$ cat config.mk
export PLATFORM = asap7
export DESIGN_NAME = alu_result_writer
export DESIGN_NICKNAME = d
export VERILOG_FILES = /design/src/rtl/alu_result_writer.sv
export SDC_FILE = /design/constraint.sdc
export NUM_CORES = 1
export LEC_CHECK = 0
export BUFFER_PORTS_ARGS = -buffer_cell BUFx3_ASAP7_75t_R
export CAP_MARGIN = 10
export CORE_MARGIN = 1
export CORE_UTILIZATION = 40
export CORNER = BC
export CTS_BUF_LIST = BUFx4_ASAP7_75t_R
export DETAILED_ROUTE_END_ITERATION = 8
export GPL_TIMING_DRIVEN = 0
export PLACE_DENSITY_LB_ADDON = 0.05
export SLEW_MARGIN = 10
export SYNTH_ARGS = -nofsm -noshare
export SYNTH_HDL_FRONTEND = slang
export SYNTH_SLANG_ARGS = --single-unit
$ cat constraint.sdc
# times in ps, capacitances in fF
create_clock -name clk -period 190 [get_ports clk]
set_input_delay 57 -clock clk [delete_from_list [all_inputs] [get_ports clk]]
set_output_delay 57 -clock clk [all_outputs]
set_load 5 [all_outputs]
$ cat src/rtl/alu_result_writer.sv
// Streams a captured 5x5 int8 result matrix into memory one element per write/ack handshake.
// Optional status byte after the matrix: define WRITER_STATUS_WORD_EN.
module alu_result_writer #(
    parameter int unsigned ELEM_W = 8,
    parameter int unsigned N_ELEM = 25,
    parameter int unsigned ADDR_W = 8
) (
    input  logic                       clk,
    input  logic                       rst_n,
    input  logic                       start,
    input  logic [ADDR_W-1:0]          base_addr,
    input  logic [ELEM_W*N_ELEM-1:0]   C_flat,
    input  logic                       ovf_in,
    output logic                       mem_we,
    output logic [ADDR_W-1:0]          mem_addr,
    output logic [ELEM_W-1:0]          mem_wdata,
    input  logic                       mem_ack,
    output logic                       busy,
    output logic                       done,
    output logic                       ovf_out
);

    localparam int unsigned CNT_W = $clog2(N_ELEM + 1);
    localparam logic [CNT_W-1:0] LAST_CNT = CNT_W'(N_ELEM - 1);

`ifdef WRITER_STATUS_WORD_EN
    typedef enum logic [1:0] {StIdle, StWrite, StStatus, StDone} state_e;
`else
    typedef enum logic [1:0] {StIdle, StWrite, StDone} state_e;
`endif

    state_e                    state_q, state_d;
    logic [CNT_W-1:0]          cnt_q, cnt_d;
    logic [ADDR_W-1:0]         addr_q, addr_d;
    logic [ELEM_W*N_ELEM-1:0]  data_q, data_d;
    logic                      ovf_q, ovf_d;

    always_ff @(posedge clk or negedge rst_n) begin
        if (!rst_n) begin
            state_q <= StIdle;
            cnt_q   <= '0;
            addr_q  <= '0;
            data_q  <= '0;
            ovf_q   <= 1'b0;
        end else begin
            state_q <= state_d;
            cnt_q   <= cnt_d;
            addr_q  <= addr_d;
            data_q  <= data_d;
            ovf_q   <= ovf_d;
        end
    end

    // The capture register shifts down on every accept, so element cnt is always in the low byte.
    always_comb begin
        state_d = state_q;
        cnt_d   = cnt_q;
        addr_d  = addr_q;
        data_d  = data_q;
        ovf_d   = ovf_q;
        unique case (state_q)
            StIdle: begin
                if (start) begin
                    data_d  = C_flat;
                    ovf_d   = ovf_in;
                    addr_d  = base_addr;
                    cnt_d   = '0;
                    state_d = StWrite;
                end
            end
            StWrite: begin
                if (mem_ack) begin
                    cnt_d  = cnt_q + 1'b1;
                    addr_d = addr_q + 1'b1;
                    data_d = data_q >> ELEM_W;
                    if (cnt_q == LAST_CNT) begin
`ifdef WRITER_STATUS_WORD_EN
                        state_d = StStatus;
`else
                        state_d = StDone;
`endif
                    end
                end
            end
`ifdef WRITER_STATUS_WORD_EN
            StStatus: begin
                if (mem_ack) begin
                    state_d = StDone;
                end
            end
`endif
            StDone: begin
                state_d = StIdle;
            end
            default: begin
                state_d = StIdle;
            end
        endcase
    end

    always_comb begin
        mem_we    = (state_q == StWrite);
        mem_addr  = addr_q;
        mem_wdata = data_q[ELEM_W-1:0];
`ifdef WRITER_STATUS_WORD_EN
        if (state_q == StStatus) begin
            mem_we    = 1'b1;
            mem_wdata = {{(ELEM_W-1){1'b0}}, ovf_q};
        end
`endif
        busy    = mem_we;
        done    = (state_q == StDone);
        // Hidden while a write is in flight: the register already holds the new capture.
        ovf_out = ovf_q & ~busy;
    end

endmodule

==> run summary, run 1 <==
The final route contains around 16000 vias. The post-route antenna net violation count came out at 0. Before antenna repair, the detailed router went through 3 iterations. The die covers ~540 sq um. For this run, the top clock speed supported by timing is approximately 4200 MHz. In this run the most used layer during global routing was M2. The quantity of I/O buffers inserted on ports came out at around 230. The checks that failed: setup timing.

The complex-gate fraction of the synthesized area was 0.3188. For this run, the number of Yosys warnings is 1. The summed negative setup slack over all endpoints came out at -7717 ps.

After synthesis, the share of flip-flops with an asynchronous set or reset is 1.000. The initial core utilization is 0.4060. The die height is around 23 um.

The pin slew with the least headroom to its limit came out at between 150 and 200 ps. The max capacitance violation total came out at 0. In this run the critical register-to-register path is launched from state_q[0]. Of the total synthesized cell area, the portion taken by AND, OR, NAND and NOR gates is 0.1148. The final instance area came out at 247.2 sq um. The floorplan core area came out at ~450 sq um. The horizontal extent of the die is approximately 23 um. The number of antenna repair diodes is 0. Final hold analysis gives a worst-case slack of 7.686 ps.

The pre-CTS setup slack came out at -37.69 ps. In this run the worst setup path begins at state_q[0]. In the global route stage, M4 resource usage came out at 0.03310. TritonCTS built the clock tree. The reported leakage power came out at between 100 and 150 nW. The count of pins over their slew limit came out at 0. For this run, the post-layout net count is roughly 2200. The largest vdd supply drop came out at approximately 12000 uV.

The clock passes through at most 3 buffers. The DRC marker count from the first detailed-route iteration came out at ~330. The hold violation total from the final report is 0. Of the total synthesized cell area, the portion taken by XOR and XNOR cells is 0.

The setup check on the worst reg-to-reg path leaves a slack of -43 ps. The root cell of the clock tree is BUFx4_ASAP7_75t_R. The kind of critical path is reg -> out. The fraction of layout cells with a size suffix above 1 came out at 0.3755. The share of synthesized cell area in full adder, half adder and majority cells is 0. The number of levels in the clock H-tree came out at 2. In the finished design, the share of the clock period the worst path needs comes to 1.268.

The total number of clock tree sinks came out at 216. Dividing the detail-routed wire length by the instance count gives 2.334 um. The row count came out at 78. The startpoint class of the critical path is a register. The data arrival time at the worst-slack endpoint came out at between 150 and 200 ps. The number of remaining DRC errors is 0.

The number of standard cells after synthesis came out at about 1400. The number of global-route vias before repair came out at ~14000. Dividing the detail-routed via count by the number of cells gives about 7. The largest fanout on the critical path came out at 4. Subtracting the final worst setup slack from the clock period gives ~240 ps. The insertion delay of the later-clocked pin in the worst-skew pair came out at around 72 ps. Setup repair after global routing could not meet its margin everywhere. After synthesis the netlist holds a flip-flop and latch count of between 200 and 250. The worst slew slack as a fraction of its limit came out at 0.4833. The clock skew after layout is approximately 4.5 ps. Across all setup checks in the final design, the least slack found is -50.94 ps.

The first global-routing pass estimated between 7 and 8 mm of wire. The standard cell area after detailed placement is 217.1 sq um. The mean cell area of the mapped netlist is about 0.13 sq um. The required time of the critical path is ~130 ps.

After global routing the overflow that remains totals 0. Excluding fillers, the count of instances in the completed layout stands at roughly 2200. The most used flip-flop cell after synthesis is DFFASRHQNx1_ASAP7_75t_R. The number of buffers created by CTS is 42. Synthesis instantiated 30 different standard cells from the library.

The aggregate routed wire length came out at 5.145 mm. The register clock-pin slew on the reported worst setup and hold paths came out at between 10 and 15 ps. From synthesis to final layout, the design area changed by 36.22%. The global routing usage on M3 came out at 0.2108.

The worst setup path is captured at a primary output. The weighted congestion reported at the end of routability-driven placement is 0.5434. roughly 230 I/O pins were placed.

The post-synth design cell area is roughly 180 sq um. The combinational family with the most area after synthesis is compound AO/OA/AOI/OAI gates. For this run, the total global-route usage over all layers was measured as 0.1121. The half-perimeter wire length after detailed placement is roughly 3.5 mm. In the global route stage, M2 resource usage came out at 0.2765. The power per cell area came out at approximately 45000 mW/mm^2. The worst hold path belongs to the class in -> async. Including well taps, the total number of placed cells is 2038. The largest net degree at the start of global routing is 78. The flow ran to the end, but the final reports show violations. The number of setup violations in the final report is around 230. The share of the Yosys chip area taken by registers is 0.4513.
## layout make-up
| cell class | count | area (sq um) |
|---|---|---|
| Fill cell | 2576 | 199.8 |
| Clock buffer | 59 | 6.022 |
| Clock inverter | 4 | 0.2479 |
| Multi-Input combinational cell | 848 | 79.05 |
| Tap cell | 156 | 4.549 |
| Tie cell | 216 | 9.448 |
| Buffer | 134 | 16.53 |
| Sequential cell | 216 | 81.88 |
| Timing Repair Buffer | 351 | 39.58 |
| Inverter | 220 | 9.842 |
## report_power, final
group          leakage, nW  total, mW  switching (mW)  internal (mW)
registers             26.2       3.23           0.272           2.96
logic                  112       6.45            2.57           3.87
clock network         4.64       1.38           0.643          0.737
total                  143       11.1            3.49           7.57
## sequential cells by signal, summed over array words and instances (netlist names)
name and flops:
cnt_q 5, data_q 200, mem_addr 8, ovf_q 1, state_q 2
## repair_timing
action	4_1_cts	5_1_grt
pin swaps	154	26
resized for setup	246	102
setup buffers	41	40
endpoints found under the setup margin	235	235
endpoints found under the hold margin	25	0
hold buffers	13	0
cloned	25	9
## cell usage in the layout (no fill, tap or decap), types with 3 or more instances in the layout
cell	Yosys	final
TIEHIx1_ASAP7_75t_R	1	216
OA21x2_ASAP7_75t_R	193	193
AND4x1_ASAP7_75t_R	3	3
OA211x2_ASAP7_75t_R	9	9
BUFx12f_ASAP7_75t_R	0	60
NOR2x1_ASAP7_75t_R	7	6
INVx2_ASAP7_75t_R	1	11
BUFx4f_ASAP7_75t_R	2	4
OR3x1_ASAP7_75t_R	5	5
BUFx3_ASAP7_75t_R	18	274
BUFx2_ASAP7_75t_R	125	81
AO32x1_ASAP7_75t_R	10	10
NAND2x1_ASAP7_75t_R	4	3
AO21x1_ASAP7_75t_R	391	390
INVx1_ASAP7_75t_R	219	211
OAI21x1_ASAP7_75t_R	6	6
OR4x1_ASAP7_75t_R	8	8
OR5x1_ASAP7_75t_R	3	3
DFFASRHQNx1_ASAP7_75t_R	216	216
BUFx6f_ASAP7_75t_R	2	60
AND3x1_ASAP7_75t_R	196	195
BUFx4_ASAP7_75t_R	0	61
BUFx16f_ASAP7_75t_R	0	3
## cells by family (layout without fill, tap and decap cells)
| logic type | after synthesis | count (layout) |
|---|---|---|
| flip-flops | 216 | 216 |
| buffers and inverters | 367 | 768 |
| AO/OA/AOI/OAI | 616 | 616 |
| other | 1 | 216 |
| AND/OR/NAND/NOR | 232 | 232 |
## synthesized netlist by cell type, types with 3 or more instances
cell type | count | area, sq um
NOR2x1_ASAP7_75t_R | 7 | 0.6124
OA211x2_ASAP7_75t_R | 9 | 1.050
BUFx2_ASAP7_75t_R | 125 | 9.113
BUFx3_ASAP7_75t_R | 18 | 1.575
AND3x1_ASAP7_75t_R | 196 | 17.15
OR4x1_ASAP7_75t_R | 8 | 0.8165
OAI21x1_ASAP7_75t_R | 6 | 0.6998
AO32x1_ASAP7_75t_R | 10 | 1.166
DFFASRHQNx1_ASAP7_75t_R | 216 | 81.88
OR3x1_ASAP7_75t_R | 5 | 0.4374
NAND2x1_ASAP7_75t_R | 4 | 0.3499
INVx1_ASAP7_75t_R | 219 | 9.579
AND4x1_ASAP7_75t_R | 3 | 0.3062
AO21x1_ASAP7_75t_R | 391 | 34.20
OR5x1_ASAP7_75t_R | 3 | 0.3499
OA21x2_ASAP7_75t_R | 193 | 19.70
## through the flow
step                total power [mW]  utilization
floorplan                      7.985            -
global placement               8.723       0.4835
detailed placement             8.738       0.4857
CTS                            10.78       0.5373
global route                   11.44       0.5530
finish                         11.06       0.5530
## path summary, 6_finish.rpt
| kind | to | cells past startpoint |
|---|---|---|
| hold / removal | data_q[196] | 3 |
| min in group clk | mem_addr[1] | 4 |
| hold reg to reg | cnt_q[4] | 1 |
| max in group asynchronous | data_q[76] | 4 |
| setup / recovery | mem_we | 5 |
| setup reg to reg | data_q[123] | 10 |
## worst max-delay path, stage by stage, from the launching register on
cell and delay, ps:
DFFASRHQNx1_ASAP7_75t_R 48, INVx2_ASAP7_75t_R 11, NAND2x2_ASAP7_75t_R 17, INVx8_ASAP7_75t_R 8
BUFx6f_ASAP7_75t_R 13, BUFx6f_ASAP7_75t_R 13
## routing by layer
metal,wire [um],share of wire,up-vias
M1,-,-,5811
M2,2047,0.40,8548
M3,2338,0.45,990
M4,532,0.10,186
M5,226,0.044,0
M6,0,0,0
M7,0,0,-
Note: power is estimated with default switching activity, not from simulation.
==> run 2: changes to the inputs <==
--- a/config.mk
+++ b/config.mk
@@ -7,8 +7,10 @@
 export LEC_CHECK = 0
 export BUFFER_PORTS_ARGS = -buffer_cell BUFx3_ASAP7_75t_R
 export CAP_MARGIN = 10
+export CELL_PAD_IN_SITES_DETAIL_PLACEMENT = 1
+export CELL_PAD_IN_SITES_GLOBAL_PLACEMENT = 2
 export CORE_MARGIN = 1
-export CORE_UTILIZATION = 40
+export CORE_UTILIZATION = 34
 export CORNER = BC
 export CTS_BUF_LIST = BUFx4_ASAP7_75t_R
 export DETAILED_ROUTE_END_ITERATION = 8
==> run 2 against run 1 <==
The run still ends with setup timing unresolved. Register-to-register slack worse by 11 ps. Clock skew up 0.33 ps. Largest power group unchanged. Critical path depth up 5. Sequential power about the same. Via count about the same. Clock power down 5%. Largest cell class unchanged. Worst hold slack better by 1.3 ps. Combinational power down 1%. Cell area down 1.4%. Die area up 16%.
==> run summary, run 2 (same netlist as run 1, synthesis figures left out) <==
The count of pins over their slew limit is 0 (unchanged). The hold violation total from the final report is 0 (unchanged). The power per cell area was 44750 mW/mm^2 (was 44730 mW/mm^2). The final global-route overflow total is 0 (unchanged). The total via count after detailed routing is 15530 (was 15540). The routed length on M2 is 2.403 mm (was 2.047 mm).

In this run the most critical hold path is launched from ovf_in. The number of setup violations in the final report is 233 (was 231). The half-perimeter wire length after detailed placement was 3.888 mm (was 3.493 mm). The path with the worst hold slack has its endpoint at ovf_q.

The number of flip-flops in the largest register was 200 (unchanged). The insertion delay of the later-clocked pin in the worst-skew pair is 72 ps (about the same). The cell total after placement came to 2052 (was 2038). The weighted congestion reported at the end of routability-driven placement came out at 0.5483 (was 0.5434). The worst slew slack as a fraction of its limit is 0.3838 (was 0.4833). The reported leakage power is 138.9 nW (was 143.0 nW).

The hold-critical path depth is 3. Failing checks: setup timing (unchanged). The total power is 10.91 mW (was 11.06 mW). The largest vdd supply drop came out at 7392 uV (was 12000 uV). The amount of wire on M4 after detailed routing is 411 um (was 532 um). The length of the first detailed-routing pass in iterations is 4 (was 3). The clock skew after layout came to 4.812 ps (was 4.487 ps).

Highest-count cells in the layout ignoring fill and taps: AO21x1_ASAP7_75t_R (391), BUFx3_ASAP7_75t_R (274), DFFASRHQNx1_ASAP7_75t_R (216), TIEHIx1_ASAP7_75t_R (216), INVx1_ASAP7_75t_R (212) (was AO21x1_ASAP7_75t_R (390), BUFx3_ASAP7_75t_R (274), DFFASRHQNx1_ASAP7_75t_R (216), TIEHIx1_ASAP7_75t_R (216), INVx1_ASAP7_75t_R (211)). The full die area came out at 630.1 sq um (was 542.8 sq um). The required time of the critical path came out at 245 ps (was 133 ps). The max capacitance violation total came out at 0 (unchanged). The largest net degree at the start of global routing is 69 (was 78). The number of buffers created by CTS is 41 (was 42). The number of global-route vias before repair is 14910 (was 14360). The row count is 85 (was 78). The share of the clock period used by the worst path after layout came out at 1.281 (was 1.268). The worst-case setup margin in the final layout came out at -53.36 ps (was -50.94 ps).

The sort of element at the end of the critical path is a register (was primary output). The largest fanout on the critical path came to 6 (was 4). The die height came out at 25.10 um (was 23.30 um). The initial core utilization came out at 0.3429 (was 0.4060). The pin slew with the least headroom to its limit was 197.2 ps (was 165.4 ps). The shortest period the worst path allows is 243.4 ps (was 240.9 ps). The number of top-level pins came out at 233 (unchanged). The capture instance of the worst register-to-register path is data_q[125] (was data_q[123]). The horizontal extent of the die came to 25.10 um (was 23.30 um). The aggregate routed wire length is 5.694 mm (was 5.145 mm).

The floorplan core area is 529.2 sq um (was 446.9 sq um). The startpoint class of the critical path was a register (unchanged). The total number of clock tree sinks is 216 (unchanged).

The class of the worst hold path is in -> reg (was in -> async). The maximum achievable frequency came out at 4109 MHz (was 4150 MHz). The fraction of layout cells with a size suffix above 1 is 0.3680 (was 0.3755). The path depth of the worst reg2reg path came out at 10 (unchanged).

The post-route antenna net violation count is 0 (unchanged). The CTS tree was done (unchanged). The number of vias per cell after detailed routing came out at 7.071 (was 7.049). The quantity of I/O buffers inserted on ports is 232 (unchanged). The routed length per placed instance is 2.592 um (was 2.334 um).

The area added between synthesis and finish is 34.31% (was 36.22%). The kind of critical path is reg -> reg (was reg -> out). The number of buffers between clock root and the deepest sink is 3 (unchanged). The number of remaining DRC errors is 0 (unchanged). The root cell of the clock tree was BUFx4_ASAP7_75t_R (unchanged). RSZ-0062 raised after global routing: yes (unchanged). The register name with the most flops is data_q (unchanged). The post-route non-filler standard cell count came to 2197 (was 2204). The DRC marker count from the first detailed-route iteration is 275 (was 331). The total global-route track usage came out at 0.1066 (was 0.1121).

The launching point of the worst reg2reg path is state_q[0] (unchanged). The number of levels in the clock H-tree is 2 (unchanged). The register clock-pin slew on the reported worst setup and hold paths came out at 12 ps (was 13 ps). Result of the run: finished, violations left (unchanged). The wire length of the first global-routing pass is 8.471 mm (was 7.687 mm). The net count of the finished layout came out at 2227 (was 2242). The leading cell type in the layout, fill and taps excluded was AO21x1_ASAP7_75t_R (unchanged). The setup slack of the most critical reg-to-reg path is -53 ps (was -43 ps). The data arrival time at the worst-slack endpoint came out at 299 ps (was 184 ps). The number of antenna repair diodes is 0 (unchanged). The length of routed M3 wiring was 2.625 mm (was 2.338 mm).
-- run 2: cell types whose count changed in the layout (fill, tap and decap cells not counted), moves of 2 or more --
| cell | change |
|---|---|
| BUFx12f_ASAP7_75t_R | -6 |
| BUFx4f_ASAP7_75t_R | +3 |
| INVx2_ASAP7_75t_R | -2 |
| BUFx4_ASAP7_75t_R | -7 |
| BUFx2_ASAP7_75t_R | +4 |
| BUFx6f_ASAP7_75t_R | -13 |
-- run 2: metrics by stage --
stage	util	worst slack, ps	hold WS (ps)	setup TNS (ps)	instance area [sq um]
after detailed placement	0.4110	-41.01	40.35	-7207	217.5
after global placement	0.4091	-79.73	40.14	-20151	216.5
final	0.4605	-53.36	8.956	-9034	243.7
after floorplan	-	-7.603	38.32	-944.3	191.2
after global routing	0.4605	-64.65	1.692	-10193	243.7
after CTS	0.4516	-61.66	3.901	-6931	239.0
-- run 2: worst max path at each step --
stage | start | end | slack (ps) | cells after the start
2_1_floorplan | state_q[0] | data_q[138] | -8 | 7
3_3_place_gp | rst_n | data_q[78] | -80 | 1
3_5_place_dp | state_q[0] | data_q[123] | -41 | 7
4_1_cts | state_q[0] | mem_we | -62 | 6
5_1_grt | state_q[0] | mem_we | -65 | 5
6_report | state_q[0] | data_q[125] | -53 | 10
-- run 2: repair_timing --
action                                  4_1_cts  5_1_grt
gates resized for setup                     243       66
hold endpoints to repair                     38        0
setup buffers                                33       21
cloned                                       27        5
pin swaps                                   161       18
hold buffers                                 15        0
endpoints found under the setup margin      235      234
-- run 2: layout make-up --
type,count,area [sq um]
fillers,3644,285.5
multi-input cells,848,78.88
well taps,170,4.957
plain buffers,139,17.15
clock buffers,54,5.511
tie cells,216,9.448
flip-flops and latches,216,81.88
repair buffers,332,35.94
clock inverters,2,0.1166
inverters,220,9.827
-- run 2: report_power, final --
group | internal [mW] | leakage (nW) | switching, mW
Sequential | 2.96 | 26.2 | 0.271
Clock | 0.673 | 4.17 | 0.633
Combinational | 3.77 | 109 | 2.60
Total | 7.40 | 139 | 3.50
-- run 2: metal layers --
layer  part of all wire  GRT usage  up-vias
M1                    -          -     5775
M2                 0.42     0.2585     8782
M3                 0.46     0.2044      771
M4                0.072    0.02808      200
M5                0.044    0.03255        6
M6              0.00053          0        0
M7                    0          0        -
-- run 2: worst max-delay path: stages (launching register included) --
cell and delay, ps:
DFFASRHQNx1_ASAP7_75t_R 46, BUFx3_ASAP7_75t_R 20, BUFx6f_ASAP7_75t_R 13, AND2x4_ASAP7_75t_R 14, AO21x1_ASAP7_75t_R 15, BUFx3_ASAP7_75t_R 18, NAND2x2_ASAP7_75t_R 17, BUFx6f_ASAP7_75t_R 22
BUFx12f_ASAP7_75t_R 19, BUFx12f_ASAP7_75t_R 16, OA21x2_ASAP7_75t_R 15
==> run 3: changes to the inputs <==
--- a/config.mk
+++ b/config.mk
@@ -5,15 +5,15 @@
 export SDC_FILE = /design/constraint.sdc
 export NUM_CORES = 1
 export LEC_CHECK = 0
-export BUFFER_PORTS_ARGS = -buffer_cell BUFx3_ASAP7_75t_R
 export CAP_MARGIN = 10
 export CELL_PAD_IN_SITES_DETAIL_PLACEMENT = 1
 export CELL_PAD_IN_SITES_GLOBAL_PLACEMENT = 2
 export CORE_MARGIN = 1
-export CORE_UTILIZATION = 34
+export CORE_UTILIZATION = 38
 export CORNER = BC
 export CTS_BUF_LIST = BUFx4_ASAP7_75t_R
 export DETAILED_ROUTE_END_ITERATION = 8
+export DONT_BUFFER_PORTS = 1
 export GPL_TIMING_DRIVEN = 0
 export PLACE_DENSITY_LB_ADDON = 0.05
 export SLEW_MARGIN = 10
==> run 3 against run 2 <==
The run still ends with setup timing unresolved. Core utilization grew 4.6 points. Global-route usage grew 0.97 points. Final cell count shrank 1.2%. Critical endpoint is now mem_we.
==> run summary, run 3 (same netlist as run 1, synthesis figures left out) <==
The register name with the most flops is data_q (unchanged). The length of the first detailed-routing pass in iterations is 3 (was 4). The post-route antenna net violation count is 0 (unchanged). The aggregate routed wire length is 5.612 mm (was 5.694 mm). The core occupancy in the finished layout came out at 0.5066 (was 0.4605). The quantity of I/O buffers inserted on ports came out at 0 (was 232).

The number of remaining DRC errors came out at 0 (unchanged). The number of buffers created by CTS came out at 42 (was 41). The fraction of layout cells with a size suffix above 1 came to 0.3645 (was 0.3680). The number of flip-flops in the largest register came out at 200 (unchanged). The area added between synthesis and finish came out at 31.56% (was 34.31%). The DRC marker count from the first detailed-route iteration is 326 (was 275). The floorplan core area was 471.2 sq um (was 529.2 sq um).

The class of the worst hold path is in -> async (was in -> reg). RSZ-0062 raised after global routing: yes (unchanged). The total via count after detailed routing is 15500 (was 15530). The number of global-route vias before repair was 14940 (was 14910).

The worst-case setup margin in the final layout is -47.91 ps (was -53.36 ps). The sort of element at the end of the critical path is a primary output (was register). The largest fanout on the critical path came out at 6 (unchanged). The hold violation total from the final report is 0 (unchanged).

The net count of the finished layout was 2205 (was 2227). The max capacitance violation total came out at 0 (unchanged). The startpoint class of the critical path is a register (unchanged). The kind of critical path is reg -> out (was reg -> reg). The final global-route overflow total is 0 (unchanged). The weighted congestion reported at the end of routability-driven placement is 0.5519 (was 0.5483).

The share of the clock period used by the worst path after layout is 1.252 (was 1.281). The largest vdd supply drop came out at 16320 uV (was 7392 uV). The initial core utilization came out at 0.3851 (was 0.3429).

The post-route non-filler standard cell count came out at 2171 (was 2197). The CTS tree is done (unchanged). The number of top-level pins is 233 (unchanged). The maximum achievable frequency came out at 4203 MHz (was 4109 MHz). The shortest period the worst path allows came out at 237.9 ps (was 243.4 ps).

The half-perimeter wire length after detailed placement came out at 3.642 mm (was 3.888 mm). The worst slew slack as a fraction of its limit is 0.3429 (was 0.3838). Result of the run: finished, violations left (unchanged).

The pin slew with the least headroom to its limit came to 210.3 ps (was 197.2 ps). Highest-count cells in the layout ignoring fill and taps: AO21x1_ASAP7_75t_R (390), BUFx2_ASAP7_75t_R (296), DFFASRHQNx1_ASAP7_75t_R (216), TIEHIx1_ASAP7_75t_R (216), INVx1_ASAP7_75t_R (209) (was AO21x1_ASAP7_75t_R (391), BUFx3_ASAP7_75t_R (274), DFFASRHQNx1_ASAP7_75t_R (216), TIEHIx1_ASAP7_75t_R (216), INVx1_ASAP7_75t_R (212)). The clock skew after layout came out at 4.705 ps (was 4.812 ps). The largest net degree at the start of global routing came out at 217 (was 69). The die height came to 23.85 um (was 25.10 um).

The cell total after placement is 1807 (was 2052). The wire length of the first global-routing pass came out at 8.304 mm (was 8.471 mm). The total global-route track usage is 0.1163 (was 0.1066).

The count of pins over their slew limit is 0 (unchanged). The total power was 10.84 mW (was 10.91 mW). The number of levels in the clock H-tree came out at 2 (unchanged). The routed length per placed instance is 2.585 um (was 2.592 um). The required time of the critical path is 133 ps (was 245 ps). The summed negative setup slack over all endpoints is -6648 ps (was -9034 ps). The total number of clock tree sinks is 216 (unchanged).

The leading cell type in the layout, fill and taps excluded is AO21x1_ASAP7_75t_R (unchanged). The row count is 80 (was 85). Failing checks: setup timing (unchanged). The number of vias per cell after detailed routing came out at 7.141 (was 7.071). The horizontal extent of the die came out at 23.85 um (was 25.10 um). The data arrival time at the worst-slack endpoint is 181 ps (was 299 ps).

The insertion delay of the later-clocked pin in the worst-skew pair is 73 ps (was 72 ps). The full die area is 568.9 sq um (was 630.1 sq um). The number of antenna repair diodes came out at 0 (unchanged). The number of buffers between clock root and the deepest sink came to 3 (unchanged). The root cell of the clock tree is BUFx4_ASAP7_75t_R (unchanged). The number of setup violations in the final report is 232 (was 233).

The reported leakage power came out at 131.5 nW (was 138.9 nW). The register clock-pin slew on the reported worst setup and hold paths is 13 ps (was 12 ps). The power per cell area is 45430 mW/mm^2 (was 44750 mW/mm^2).
run 3: cell count changes in the layout (fill, tap and decap cells not counted), sizes merged:
cell / before / now
BUF: 525 / 506
INV: 222 / 225
run 3: metal layers:
metal / track usage / vias to the layer above / wire [um]
M3: 0.2331 / 848 / 2667
M4: 0.03435 / 199 / 491
M6: 0 / 0 / 0
M5: 0.03106 / 0 / 235
M2: 0.2725 / 8720 / 2217
M7: 0 / - / 0
M1: - / 5737 / -
run 3: report_power, final:
group	internal [mW]	switching, mW
clock network	0.738	0.650
logic	3.64	2.58
registers	2.96	0.269
run 3: layout make-up:
cell class,instances,area (sq um)
Clock buffer,59,6.022
Tie cell,216,9.448
Timing Repair inverter,1,0.08748
Inverter,220,9.914
Timing Repair Buffer,306,29.95
Buffer,141,17.61
Clock inverter,4,0.2624
Multi-Input combinational cell,848,78.88
Fill cell,3369,232.5
Sequential cell,216,81.88
Tap cell,160,4.666
run 3: worst paths after layout:
path                          endpoint         start  cells past startpoint  slack [ps]
hold reg to reg               cnt_q[4]      cnt_q[4]                      1          42
min in group clk           mem_addr[7]  base_addr[7]                      2          10
max in group asynchronous   data_q[83]         rst_n                      2         116
setup reg to reg            data_q[12]    state_q[0]                     10         -40
hold / removal             data_q[195]         rst_n                      2           5
setup / recovery                mem_we    state_q[1]                      4         -48
run 3: through the flow:
stage,hold WS (ps),worst slack [ps],cell area (sq um)
floorplan,38.32,-7.603,191.2
global placement,40.41,-40.35,195.9
detailed placement,40.60,-39.90,195.9
CTS,-32.62,-52.51,234.1
global route,2.900,-57.99,238.7
finish,4.651,-47.91,238.7
run 3: worst max-delay path, stage by stage, from the launching register on:
cell	delay, ps
DFFASRHQNx1_ASAP7_75t_R	40
BUFx3_ASAP7_75t_R	19
NAND2x2_ASAP7_75t_R	16
INVx8_ASAP7_75t_R	9
BUFx12f_ASAP7_75t_R	18
run 3: what timing repair did:
item,CTS,global route
hold endpoints to repair,421,94
resized for setup,260,69
pin swaps,159,38
hold buffers,216,9
endpoints found under the setup margin,235,234
setup buffers,41,17
cloned,30,5
